[src/rtl/fir_pkg.sv]
// fir_pkg: constants shared across the FIR datapath plus the coefficient
// access controller's state encoding and bank-select width helper.
package fir_pkg;

   localparam int DEF_NUM_BANK   = 4;
   localparam int DEF_BANK_AW    = 4;
   localparam int DEF_TAPS       = 16;

   // One 600 kHz sample period at 12 MHz, and the fixed sweep cost beyond TAPS
   localparam int FRAME_BUDGET   = 20;
   localparam int FRAME_OVERHEAD = 4;

   typedef enum logic [2:0] {
      ST_IDLE  = 3'd0,
      ST_SHIFT = 3'd1,
      ST_READ  = 3'd2,
      ST_DONE  = 3'd3,
      ST_HOST  = 3'd4
   } coef_state_t;

   function automatic int bsel_width(input int numBank);
      return (numBank > 1) ? $clog2(numBank) : 1;
   endfunction

endpackage

[src/rtl/coef_addr_decode.sv]
// coef_addr_decode: turns the host bank-select field into a one-hot bank
// select and flags bank numbers that do not exist.
module coef_addr_decode
   import fir_pkg::*;
#(
   parameter int NUM_BANK = DEF_NUM_BANK,
   parameter int BSEL_W   = bsel_width(DEF_NUM_BANK)
) (
   input  logic [BSEL_W-1:0]   iBank,
   output logic [NUM_BANK-1:0] oSel,
   output logic                oOutOfRange
);

   always_comb begin
      oSel = '0;
      for (int b = 0; b < NUM_BANK; b++) begin
         if (iBank == BSEL_W'(b)) begin
            oSel[b] = 1'b1;
         end
      end
      oOutOfRange = (32'(iBank) >= NUM_BANK);
   end

endmodule

[src/rtl/coef_access_ctrl.sv]
// coef_access_ctrl: shares the coefficient RAM banks between host updates and
// the per-sample tap sweep, and sequences the delay-line shift and MAC strobes.
module coef_access_ctrl
   import fir_pkg::*;
#(
   parameter int NUM_BANK = DEF_NUM_BANK,
   parameter int BANK_AW  = DEF_BANK_AW,
   parameter int TAPS     = DEF_TAPS,
   parameter int BSEL_W   = bsel_width(NUM_BANK)
) (
   input  logic                      iClk_12M,
   input  logic                      iRsn,
   input  logic                      iEnSample600k,
   input  logic                      iUpdateReq,
   output logic                      oUpdateAck,
   input  logic [BSEL_W+BANK_AW-1:0] iAddr,
   input  logic                      iCsn,
   input  logic                      iWrn,
   output logic [NUM_BANK-1:0]       oCsn,
   output logic [NUM_BANK-1:0]       oWrn,
   output logic [BANK_AW-1:0]        oAddr,
   output logic                      oEnDelay,
   output logic                      oRdValid,
   output logic [BANK_AW-1:0]        oTapIdx,
   output logic                      oEnOut,
   output logic                      oOverrun,
   output logic                      oSampleDrop,
   output logic                      oHostErr
);

   localparam logic [BANK_AW-1:0] LAST_TAP = BANK_AW'(TAPS - 1);

   coef_state_t r_state, w_stateNext;

   logic [NUM_BANK-1:0] r_csn, w_csnNext;
   logic [BANK_AW-1:0]  r_addr, w_addrNext;
   logic [BANK_AW-1:0]  r_tapIdx, w_tapIdxNext;
   logic                r_enDelay, w_enDelayNext;
   logic                r_rdValid, w_rdValidNext;
   logic                r_enOut, w_enOutNext;
   logic                r_overrun, w_overrunNext;
   logic                r_sampleDrop, w_sampleDropNext;
   logic                r_hostErr, w_hostErrNext;
   logic                r_updateAck, w_updateAckNext;

   logic [NUM_BANK-1:0] w_bankSel;
   logic                w_bankOor;
   logic                w_hostMode;

   coef_addr_decode #(
      .NUM_BANK (NUM_BANK),
      .BSEL_W   (BSEL_W)
   ) u_decode (
      .iBank       (iAddr[BANK_AW +: BSEL_W]),
      .oSel        (w_bankSel),
      .oOutOfRange (w_bankOor)
   );

   assign w_hostMode = (r_state == ST_HOST);

   // The tap counter doubles as the RAM word address during READ.
   // DONE spans the last read-data cycle and then the oEnOut cycle.
   always_comb begin
      w_stateNext      = r_state;
      w_csnNext        = '1;
      w_addrNext       = r_addr;
      w_enDelayNext    = 1'b0;
      w_enOutNext      = 1'b0;
      w_overrunNext    = 1'b0;
      w_sampleDropNext = 1'b0;
      w_updateAckNext  = 1'b0;

      case (r_state)
         ST_IDLE: begin
            if (iEnSample600k) begin
               w_stateNext   = ST_SHIFT;
               w_enDelayNext = 1'b1;
            end else if (iUpdateReq) begin
               w_stateNext     = ST_HOST;
               w_updateAckNext = 1'b1;
            end
         end
         ST_SHIFT: begin
            w_overrunNext = iEnSample600k;
            w_stateNext   = ST_READ;
            w_csnNext     = '0;
            w_addrNext    = '0;
         end
         ST_READ: begin
            w_overrunNext = iEnSample600k;
            if (r_addr == LAST_TAP) begin
               w_stateNext = ST_DONE;
            end else begin
               w_csnNext  = '0;
               w_addrNext = r_addr + 1'b1;
            end
         end
         ST_DONE: begin
            w_overrunNext = iEnSample600k;
            if (r_rdValid) begin
               w_enOutNext = 1'b1;
            end else begin
               w_stateNext = ST_IDLE;
            end
         end
         ST_HOST: begin
            w_sampleDropNext = iEnSample600k;
            if (!iUpdateReq && iCsn) begin
               w_stateNext = ST_IDLE;
            end else begin
               w_updateAckNext = 1'b1;
            end
         end
         default: begin
            w_stateNext = ST_IDLE;
         end
      endcase
   end

   // Read data lags the address by one cycle through the synchronous RAM.
   always_comb begin
      w_rdValidNext = (r_state == ST_READ);
      w_tapIdxNext  = (r_state == ST_READ) ? r_addr : r_tapIdx;
      w_hostErrNext = ~iCsn & (~w_hostMode | w_bankOor);
   end

   always_ff @(posedge iClk_12M or negedge iRsn) begin
      if (!iRsn) begin
         r_state      <= ST_IDLE;
         r_csn        <= '1;
         r_addr       <= '0;
         r_tapIdx     <= '0;
         r_enDelay    <= 1'b0;
         r_rdValid    <= 1'b0;
         r_enOut      <= 1'b0;
         r_overrun    <= 1'b0;
         r_sampleDrop <= 1'b0;
         r_hostErr    <= 1'b0;
         r_updateAck  <= 1'b0;
      end else begin
         r_state      <= w_stateNext;
         r_csn        <= w_csnNext;
         r_addr       <= w_addrNext;
         r_tapIdx     <= w_tapIdxNext;
         r_enDelay    <= w_enDelayNext;
         r_rdValid    <= w_rdValidNext;
         r_enOut      <= w_enOutNext;
         r_overrun    <= w_overrunNext;
         r_sampleDrop <= w_sampleDropNext;
         r_hostErr    <= w_hostErrNext;
         r_updateAck  <= w_updateAckNext;
      end
   end

   // Host accesses bypass the registers so RAM writes see the bus directly.
   always_comb begin
      oCsn  = r_csn;
      oWrn  = '1;
      oAddr = r_addr;
      if (w_hostMode) begin
         oCsn  = ~(w_bankSel & {NUM_BANK{~iCsn}});
         oWrn  = ~(w_bankSel & {NUM_BANK{~iWrn}});
         oAddr = iAddr[BANK_AW-1:0];
      end
   end

   assign oUpdateAck  = r_updateAck;
   assign oEnDelay    = r_enDelay;
   assign oRdValid    = r_rdValid;
   assign oTapIdx     = r_tapIdx;
   assign oEnOut      = r_enOut;
   assign oOverrun    = r_overrun;
   assign oSampleDrop = r_sampleDrop;
   assign oHostErr    = r_hostErr;

endmodule

[config.mk]
export PLATFORM = ihp-sg13g2
export DESIGN_NAME = coef_access_ctrl
export DESIGN_NICKNAME = d
export VERILOG_FILES = /design/src/rtl/fir_pkg.sv /design/src/rtl/coef_addr_decode.sv /design/src/rtl/coef_access_ctrl.sv
export SDC_FILE = /design/constraint.sdc
export NUM_CORES = 1
export LEC_CHECK = 0
export ABC_AREA = 1
export BUFFER_PORTS_ARGS = -buffer_cell sg13g2_buf_1
export CAP_MARGIN = 15
export CORE_AREA = 25 25 88 91
export CTS_BUF_LIST = sg13g2_buf_4 sg13g2_buf_8
export CTS_CLUSTER_DIAMETER = 200
export DETAILED_ROUTE_END_ITERATION = 8
export DIE_AREA = 0 0 113 116
export PLACE_DENSITY = 0.82
export SYNTH_ARGS = -nofsm -noshare
export SYNTH_HDL_FRONTEND = slang
export SYNTH_SLANG_ARGS = --single-unit
[constraint.sdc]
create_clock -name iClk_12M -period 1.2 [get_ports iClk_12M]
set_clock_uncertainty 0.1 [all_clocks]
set_input_delay 0 -clock iClk_12M [delete_from_list [all_inputs] [get_ports iClk_12M]]
set_output_delay 0 -clock iClk_12M [all_outputs]
set_load 0.01 [all_outputs]
==> reports/results.txt, run 1 <==
share of layout cells above drive strength 1 = 9.938%
main combinational cell family by area after synthesis = simple AND/OR/NAND/NOR gates
Seq cells post-synth = 19
critical path class = register to output port
IO Port Bufs = 34
CTS max path bufs = 2
crit path DAT = 0.99 ns
root buffer cell = buf_4
CTS buffer count = 5
slew margin rel. = 91.26%
final slew viol count = 0
routed wl Metal4 = 55 microns
Setup WS pre-CTS = 0.1584 ns
vias = 872
compound-cell area share of the yosys netlist = 10.11%
Post-DRT Antenna Nets = 0
Bufs and invs on worst path = 3
CTS tree = done
WL Metal2 = 2039 microns
most frequent cell after synthesis = dfrbpq_1
Mapped Area = 0.001722 sq mm
Fmax = 917.5 MHz
top post-synthesis cells by area = dfrbpq_1 (54%), o21ai_1 (6.8%), nand2_1 (6.3%)
mean area per synthesized cell = 15.37 sq um
Rows = 17
Sink Count = 19
Syn Nets = 124
setup violators final = 0
initial antenna violation count = 0
hold slack = 0.1099 ns
crit start category = register
DR vias/cell = 5.416
leak pwr = 121.7 nW
max incr delay on CP = 0.22 ns
Core Area = 0.004010 sq mm
routed wire length = 3643 microns
CP delay by family, top = buffers and inverters
1st-pass router iterations = 4
Die ar. = 0.01311 sq mm
yosys synthesis warning count = 1
I/O pin cnt = 35
Final WS setup = 0.1101 ns
GP Congestion = 0.5545
Post-layout nets = 174
sequential fraction of the synthesis area = 54.06%
Worst Tran Pin Value = 0.2191 ns
RSZ-0062 raised after global routing = no
peak supply drop = 0.006664 V
DRT iter0 DRCs = 57
Power Density = 1049 mW/mm^2
crit end category = output port
post-synth top area cell = dfrbpq_1
Worst-path clk slew = 0.04 ns
tap cell count = 0
chip width = 113 microns
vias in the first global route = 904
Total GRT Usage = 4.188%
xor/xnor share of the synthesized area = 0.8430%
residual DRC count = 0
Crit Path Max Fanout = 5
share of the synthesized area in the top cell type = 54.06%
Die Ht = 116 microns
largest net degree at the start of global routing = 9
Cells after Synth = 112
Post-DP HPWL = 3026 microns
mux cell area share after synthesis = 0%
max-fanout violation count = 0
min cycle time layout = 1.090 ns
min-delay worst type = input port to output port
Starting Density = 42.94%
Clock Latency Late Sink = 0.18 ns
post-route clock period utilization = 90.83%
WL/cell = 22.63 microns
CTS H-tree lvls = 2
area grow syn2layout = 24.24%
Worst path slowest cell = dfrbpq_1
Synth Flop Type = dfrbpq_1
Simple-Gate Fraction of Synth Area = 27.50%
distinct cell type count after synthesis = 21
Setup TNS = 0 ns
Final Hold Vio Count = 0
grt total ovfl = 0
total of max-cap violations = 0
cells along the critical path = nor2_2, nand2_2, buf_2, inv_2, nand4_1, buf_1
Post-synth top cells = dfrbpq_1 (19), inv_1 (15), nand2_1 (15), nor2_1 (13), o21ai_1 (13)
status = complete, no violations
required time of the critical path = 1.10 ns
first-pass GRT wire length = 5911 microns
# diodes = 0
routed length on Metal3 = 1548 microns
==> state kept, by name, summed over array words and instances (netlist names) <==
name / cells
oTapIdx: 4
r_addr: 4
r_state: 3
oEnDelay: 1
oEnOut: 1
oHostErr: 1
oOverrun: 1
oRdValid: 1
oSampleDrop: 1
oUpdateAck: 1
r_csn: 1
==> layer usage <==
| layer | vias up | global-route usage, % | part of all wire (%) |
|---|---|---|---|
| Metal5 | - | 0 | 0 |
| Metal4 | 0 | 0 | 1.5 |
| Metal3 | 15 | 6.243 | 42 |
| Metal2 | 376 | 10.97 | 56 |
| Metal1 | 481 | - | - |
==> worst min-delay path: cells and delay by family <==
kind	cells	cell delay (ns)
compound gates	1	0.04
buf+inv	2	0.14
simple gates	1	0.03
==> power breakdown <==
group	internal, mW	switching (mW)	total (mW)
Clock	0.155	0.136	0.291
Combinational	0.278	0.457	0.735
Sequential	1.14	0.0804	1.22
Total	1.57	0.673	2.24
==> path summary, 6_finish.rpt <==
path | startpoint | end | slack, ns | cells past startpoint
min in group asynchronous | iRsn | r_addr[3]$_DFFE_PN0P_ | 0.34 | 2
worst min-delay path | iAddr[3] | oAddr[3] | 0.11 | 4
worst max register to register | r_state[1]$_DFFE_PN0P_ | r_addr[1]$_DFFE_PN0P_ | 0.15 | 5
max in group asynchronous | iRsn | oTapIdx[0]$_DFFE_PN0P_ | 0.37 | 3
worst min register to register | oTapIdx[2]$_DFFE_PN0P_ | oTapIdx[2]$_DFFE_PN0P_ | 0.19 | 2
worst max-delay path | r_state[1]$_DFFE_PN0P_ | oWrn[1] | 0.11 | 6
==> cells by family (layout without fill, tap and decap cells) <==
kind of cell	Yosys count	count (layout)
flip-flops	19	19
AO/OA/AOI/OAI	19	19
XOR/XNOR	1	1
AND/OR/NAND/NOR	54	54
buffers and inverters	19	68
==> cell type report <==
type,count,area (sq um)
Clock buffer,5,72.58
Clock inverter,1,5.443
Fill cell,247,1871
Inverter,17,101.6
Multi-Input combinational cell,74,662.3
Sequential cell,19,932.6
Timing Repair Buffer,45,364.7
==> cell usage in the layout (no fill, tap or decap), drive strengths merged <==
master       count
buf             46
dfrbpq          19
inv             18
nand2           18
nor2            14
o21ai           13
nor3             6
nand4            5
a21oi            5
nand3            5
dlygate4sd3      4
nor2b            3
nand3b           2
nand2b           1
xor2             1
a22oi            1
==> per-stage QoR <==
step | util [%] | cells | area [sq um] | total power, mW
4_1_cts | 53.21 | 161 | 2134 | 2.263
6_report | 53.35 | 161 | 2139 | 2.245
2_1_floorplan | - | 112 | 1722 | 1.678
3_5_place_dp | 49.46 | 150 | 1983 | 1.954
5_1_grt | 53.35 | 161 | 2139 | 2.410
3_3_place_gp | 49.46 | 150 | 1983 | 1.919
==> what timing repair did <==
item,4_1_cts,5_1_grt
endpoints found under the hold margin,10,0
setup buffers,1,0
pin swaps,1,0
setup endpoints to repair,4,4
hold buffers,4,0
gates cloned,0,0
resized for setup,0,3
Power figures use the tool's default switching activity.
==> run 2, diff against run 1 <==
- CTS_BUF_LIST: sg13g2_buf_4 sg13g2_buf_8 -> not set
==> run 2 against run 1 <==
- sequential share of layout area up 0.26 points
- design area decreased by 0.59%
- register-to-register slack hardly changed
- maximum frequency is 0.28% higher
- cell count rose by 1.2%
- via count rose by 3.1%
- power shrank 3.0%
- critical path type unchanged
- largest cell class unchanged
==> reports/results.txt, run 2 (synthesis results as in run 1) <==
leak pwr = 122.4 nW (+0.51%)
fillers = 248 (+0.40%)
Flop pwr share = 55.8% (+1.5 points)
internal power = 1.502 mW (-4.4%)
status = complete, no violations
Worst-path clk slew = 0.06 ns (+0.02 ns)
Sink Count = 19 (unchanged)
total of max-cap violations = 0 (unchanged)
Die ar. = 0.01311 sq mm (unchanged)
Post-DRT Antenna Nets = 0 (unchanged)
Total GRT Usage = 4.180% (-0.0078 points)
Post-DP Area = 0.001983 sq mm (unchanged)
I/O pin cnt = 35 (unchanged)
Worst path slowest cell = dfrbpq_1
CTS max path bufs = 2 (unchanged)
crit path DAT = 0.99 ns (about the same)
final slew viol count = 0 (unchanged)
Power Density = 1024 mW/mm^2 (-2.4%)
CTS H-tree lvls = 2 (unchanged)
slew margin rel. = 91.36% (+0.10 points)
tap cell count = 0 (unchanged)
most frequent cells in the layout = buf_1 (42), dfrbpq_1 (18), inv_1 (15), nand2_1 (15)
Post-DP HPWL = 3026 microns (unchanged)
Final Hold Vio Count = 0 (unchanged)
Switching Fraction = 31.00% (+1.0 points)
Worst Tran Pin Value = 0.2165 ns (-0.002549 ns)
crit start category = register
r2r endpoint = r_addr[1]$_DFFE_PN0P_
critical path depth = 6 (unchanged)
Post-layout nets = 176 (+1.1%)
cells along the critical path = nor2_2, nand2_2, buf_2, inv_2, nand4_1, buf_1
chip width = 113 microns (unchanged)
share of layout cells above drive strength 1 = 9.816% (-0.12 points)
Core Area = 0.004010 sq mm (unchanged)
root buffer cell = buf_2
initial antenna violation count = 0 (unchanged)
IO Port Bufs = 34 (unchanged)
CTS tree = done
RSZ-0062 raised after global routing = no
Fmax = 920.0 MHz (+0.28%)
beginning of the worst register-to-register path = r_state[1]$_DFFE_PN0P_
DR vias/cell = 5.515 (+1.8%)
max incr delay on CP = 0.22 ns (about the same)
Die Ht = 116 microns (unchanged)
CP delay by family, top = buffers and inverters
peak supply drop = 0.008120 V (+22%)
Finished Core Util = 53.03% (-0.32 points)
Setup TNS = 0 ns (unchanged)
required time of the critical path = 1.10 ns (about the same)
Logic pwr share = 34.3% (+1.5 points)
1st-pass router iterations = 4 (unchanged)
residual DRC count = 0 (unchanged)
post-route clock period utilization = 90.58% (-0.25 points)
Sequential cell area = 932.6 sq um (unchanged)
Reg2Reg Depth = 5 (unchanged)
critical path class = register to output port
timing endpoint of the critical path = oWrn[1]
setup violators final = 0 (unchanged)
Bufs and invs on worst path = 3 (unchanged)
vias in the first global route = 908 (+0.44%)
# diodes = 0 (unchanged)
Clock Latency Late Sink = 0.19 ns (about the same)
Crit Path Max Fanout = 5 (unchanged)
min-delay worst type = input port to output port
grt total ovfl = 0 (unchanged)
Multi-input gate area = 662.3 sq um (unchanged)
Rows = 17 (unchanged)
vias = 899 (+3.1%)
routed wire length = 3645 microns (about the same)
max-fanout violation count = 0 (unchanged)
largest net degree at the start of global routing = 9 (unchanged)
switching power = 675.1 uW (+0.27%)
GP Congestion = 0.5545 (unchanged)
R2R setup slack = 0.14 ns (about the same)
min cycle time layout = 1.087 ns (-0.003020 ns)
first-pass GRT wire length = 5889 microns (-0.37%)
clock power share = 9.9% (-3.1 points)
Starting Density = 42.94% (unchanged)
DRT iter0 DRCs = 56 (-1.8%)
WL/cell = 22.36 microns (-1.2%)
crit end category = output port
post-route cell area = 0.002126 sq mm (-0.59%)
commonest non-fill, non-tap cell in the layout = buf_1
area grow syn2layout = 23.50%
CTS buffer count = 5 (unchanged)
Critical Path Source = r_state[0]$_DFFE_PN0P_
-- run 2: changes by cell type in the layout (fill, tap and decap cells not counted) --
cell / previous run / this run
buf_2: 1 / 6
buf_4: 5 / 0
buf_1: 40 / 42
-- run 2: per-layer routing --
metal	vias to the layer above	routed length [microns]	global-route usage [%]
Metal1	485	-	-
Metal2	396	2012	10.83
Metal3	18	1570	6.327
Metal4	0	62	0
Metal5	-	0	0
-- run 2: worst min path at each step --
stage	from	to	slack, ns	depth (start not counted)
floorplan	iAddr[4]	oWrn[1]	-0.05	1
finish	iAddr[2]	oAddr[2]	0.11	4
global placement	iCsn	oHostErr$_DFF_PN0_	0.11	2
global route	iAddr[0]	oAddr[0]	0.13	4
CTS	iAddr[0]	oAddr[0]	0.12	4
detailed placement	iAddr[0]	oAddr[0]	0.12	4
-- run 2: per-stage QoR --
| stage | power [mW] | hold WS, ns | instances | worst slack, ns |
|---|---|---|---|---|
| after floorplan | 1.678 | -0.05153 | 112 | 0.2974 |
| after global placement | 1.919 | 0.1100 | 150 | 0.2339 |
| after detailed placement | 1.954 | 0.1155 | 150 | 0.1584 |
| after CTS | 2.183 | 0.1172 | 161 | 0.01719 |
| after global routing | 2.333 | 0.1313 | 163 | 0.01755 |
| final | 2.178 | 0.1110 | 163 | 0.1131 |
-- run 2: worst min-delay path: cells and delay by family --
family | cells | cell delay [ns]
simple gates | 1 | 0.03
compound gates | 1 | 0.04
buf+inv | 2 | 0.14
-- run 2: area by class of cell --
type	instances	share of cell area [%]
Clock buffer	5	2.133
Sequential cell	19	43.86
Inverter	17	4.778
Clock inverter	1	0.2560
Multi-Input combinational cell	74	31.14
Timing Repair Buffer	47	17.83
-- run 2: timing repair --
item	4_1_cts	5_1_grt
pin swaps	1	0
endpoints found under the hold margin	10	0
hold buffers	4	0
setup buffers	1	2
setup endpoints to repair	4	4
gates resized for setup	0	3
-- run 2: power groups by stage --
stage	logic (mW)	clock network, mW	registers (mW)
2_1_floorplan	0.447	0	1.23
3_3_place_gp	0.702	0	1.22
3_5_place_dp	0.730	0	1.22
4_1_cts	0.747	0.224	1.21
5_1_grt	0.852	0.255	1.23
6_report	0.746	0.216	1.22
==> run 3, diff against run 2 <==
- clock period: 1.2 -> 1.4 ns (I/O delays scaled with it)
==> run 3 against run 2 <==
- sequential share of layout area rose by 0.33 points
- die area did not move
- combinational power fell by 15%
- core utilization fell by 0.50 points
- critical endpoint is now oWrn[2]
- clock power fell by 13%
- global-route usage fell by 0.11 points
- design area fell by 0.94%
- via count fell by 0.33%
- first-iteration DRC count rose by 98%
==> reports/results.txt, run 3 (synthesis results as in run 1) <==
setup violators final = 0 (unchanged)
Total Power = 1.856 mW (-15%)
Setup WS pre-CTS = 0.3130 ns (+0.1546 ns)
post-route clock period utilization = 85.97%
DRT iter0 DRCs = 111 (+98%)
hold-critical path depth = 4 (unchanged)
IO Port Bufs = 34 (unchanged)
total of max-cap violations = 0 (unchanged)
CTS H-tree lvls = 2 (unchanged)
post-route cell area = 0.002107 sq mm (-0.94%)
area grow syn2layout = 22.34%
CTS buffer count = 5 (unchanged)
routed wire length = 3704 microns (+1.6%)
chip width = 113 microns (unchanged)
Bufs and invs on worst path = 3 (unchanged)
max-fanout violation count = 0 (unchanged)
residual DRC count = 0 (unchanged)
Setup TNS = 0 ns (unchanged)
CP most frequent cell = buf_1
CTS max path bufs = 2 (unchanged)
critical path depth = 6 (unchanged)
DR vias/cell = 5.565 (+0.90%)
cells along the critical path = nor2_2, nand2_2, buf_1, inv_1, nand4_1, buf_1
crit end category = output port
Final WS setup = 0.1964 ns (+0.08334 ns)
Worst-path clk slew = 0.06 ns (about the same)
# diodes = 0 (unchanged)
vias = 896 (-0.33%)
RSZ-0062 raised after global routing = no
CP delay by family, top = buffers and inverters
I/O pin cnt = 35 (unchanged)
largest net degree at the start of global routing = 9 (unchanged)
peak supply drop = 0.007895 V (-2.8%)
Sink Count = 19 (unchanged)
vias in the first global route = 869 (-4.3%)
Post-DP Area = 0.001976 sq mm (-0.37%)
root buffer cell = buf_2
Post-layout nets = 174 (-1.1%)
critical path class = register to output port
min-delay worst type = input port to output port
tap cell count = 0 (unchanged)
required time of the critical path = 1.30 ns (+0.20 ns)
GP Congestion = 0.5555 (+0.18%)
Reg2Reg Depth = 5 (unchanged)
post_cts resized = 0 (unchanged)
slew margin rel. = 88.40% (-3.0 points)
hold slack = 0.1138 ns (+0.002781 ns)
grt total ovfl = 0 (unchanged)
Crit Path Max Fanout = 7 (+2)
Starting Density = 42.94% (unchanged)
Power Density = 881.1 mW/mm^2 (-14%)
Post-DP HPWL = 3024 microns (about the same)
Clock Latency Late Sink = 0.20 ns (about the same)
Final Hold Vio Count = 0 (unchanged)
status = complete, no violations
most frequent cells in the layout = buf_1 (41), dfrbpq_1 (19), inv_1 (16)
max incr delay on CP = 0.22 ns (about the same)
1st-pass router iterations = 4 (unchanged)
Post-DRT Antenna Nets = 0 (unchanged)
share of layout cells above drive strength 1 = 8.075% (-1.7 points)
Fmax = 830.9 MHz
leak pwr = 126.3 nW (+3.2%)
min cycle time layout = 1.204 ns
Die Ht = 116 microns (unchanged)
Core Area = 0.004010 sq mm (unchanged)
initial antenna violation count = 0 (unchanged)
first-pass GRT wire length = 5666 microns (-3.8%)
Worst Tran Pin Value = 0.2909 ns (+0.07439 ns)
Rows = 17 (unchanged)
Worst path slowest cell = dfrbpq_1
crit start category = register
crit path DAT = 1.10 ns (+0.11 ns)
CTS tree = done
commonest non-fill, non-tap cell in the layout = buf_1
Die ar. = 0.01311 sq mm (unchanged)
WL/cell = 23.01 microns (+2.9%)
final slew viol count = 0 (unchanged)
Total GRT Usage = 4.070% (-0.11 points)
==> run 3: cell types whose count changed in the layout (fill, tap and decap cells not counted) <==
cell      delta
buf_1        -1
buf_2        -1
dfrbpq_1     +1
dfrbpq_2     -1
inv_1        +1
inv_2        -1
==> run 3: final cells by class <==
class | instances | area, sq um
Clock buffer | 5 | 45.36
Inverter | 17 | 99.79
Sequential cell | 19 | 930.8
Multi-Input combinational cell | 74 | 662.3
Fill cell | 239 | 1903
Clock inverter | 1 | 5.443
Timing Repair Buffer | 45 | 362.9
==> run 3: report_power, final <==
group          switching, mW  internal, mW  total [mW]
logic                  0.396         0.238       0.634
clock network          0.115        0.0730       0.188
registers             0.0655         0.969        1.03
total                  0.576          1.28        1.86
==> run 3: layer usage <==
layer | routed length [microns] | global-route usage [%] | share of wire [%] | vias up
Metal5 | 0 | 0 | 0 | -
Metal4 | 134 | 0 | 3.6 | 0
Metal3 | 1569 | 6.159 | 42 | 28
Metal2 | 1999 | 10.55 | 54 | 389
Metal1 | - | - | - | 479
==> run 3: worst min-delay path, stage by stage <==
cell and delay [ns]:
buf_1 0.05, nor2_1 0.03, a21oi_1 0.04, buf_1 0.09
==> run 3: what timing repair did <==
action,4_1_cts,5_1_grt
hold buffers,4,0
setup endpoints to repair,0,1
hold endpoints to repair,10,0
setup buffers,0,2
==> run 3: worst paths after layout <==
check | startpoint | endpoint | slack (ns)
worst max-delay path | r_state[0]$_DFFE_PN0P_ | oWrn[2] | 0.20
max in group asynchronous | iRsn | oHostErr$_DFF_PN0_ | 0.56
min in group asynchronous | iRsn | r_state[1]$_DFFE_PN0P_ | 0.36
worst min-delay path | iAddr[3] | oAddr[3] | 0.11
worst min register to register | oTapIdx[3]$_DFFE_PN0P_ | oTapIdx[3]$_DFFE_PN0P_ | 0.19
worst max register to register | r_state[2]$_DFFE_PN0P_ | r_addr[0]$_DFFE_PN0P_ | 0.28
==> run 3: metrics by stage <==
stage / instances / util [%]
global placement: 149 / 49.28
global route: 161 / 52.53
floorplan: 112 / -
finish: 161 / 52.53
CTS: 159 / 52.17
detailed placement: 149 / 49.28
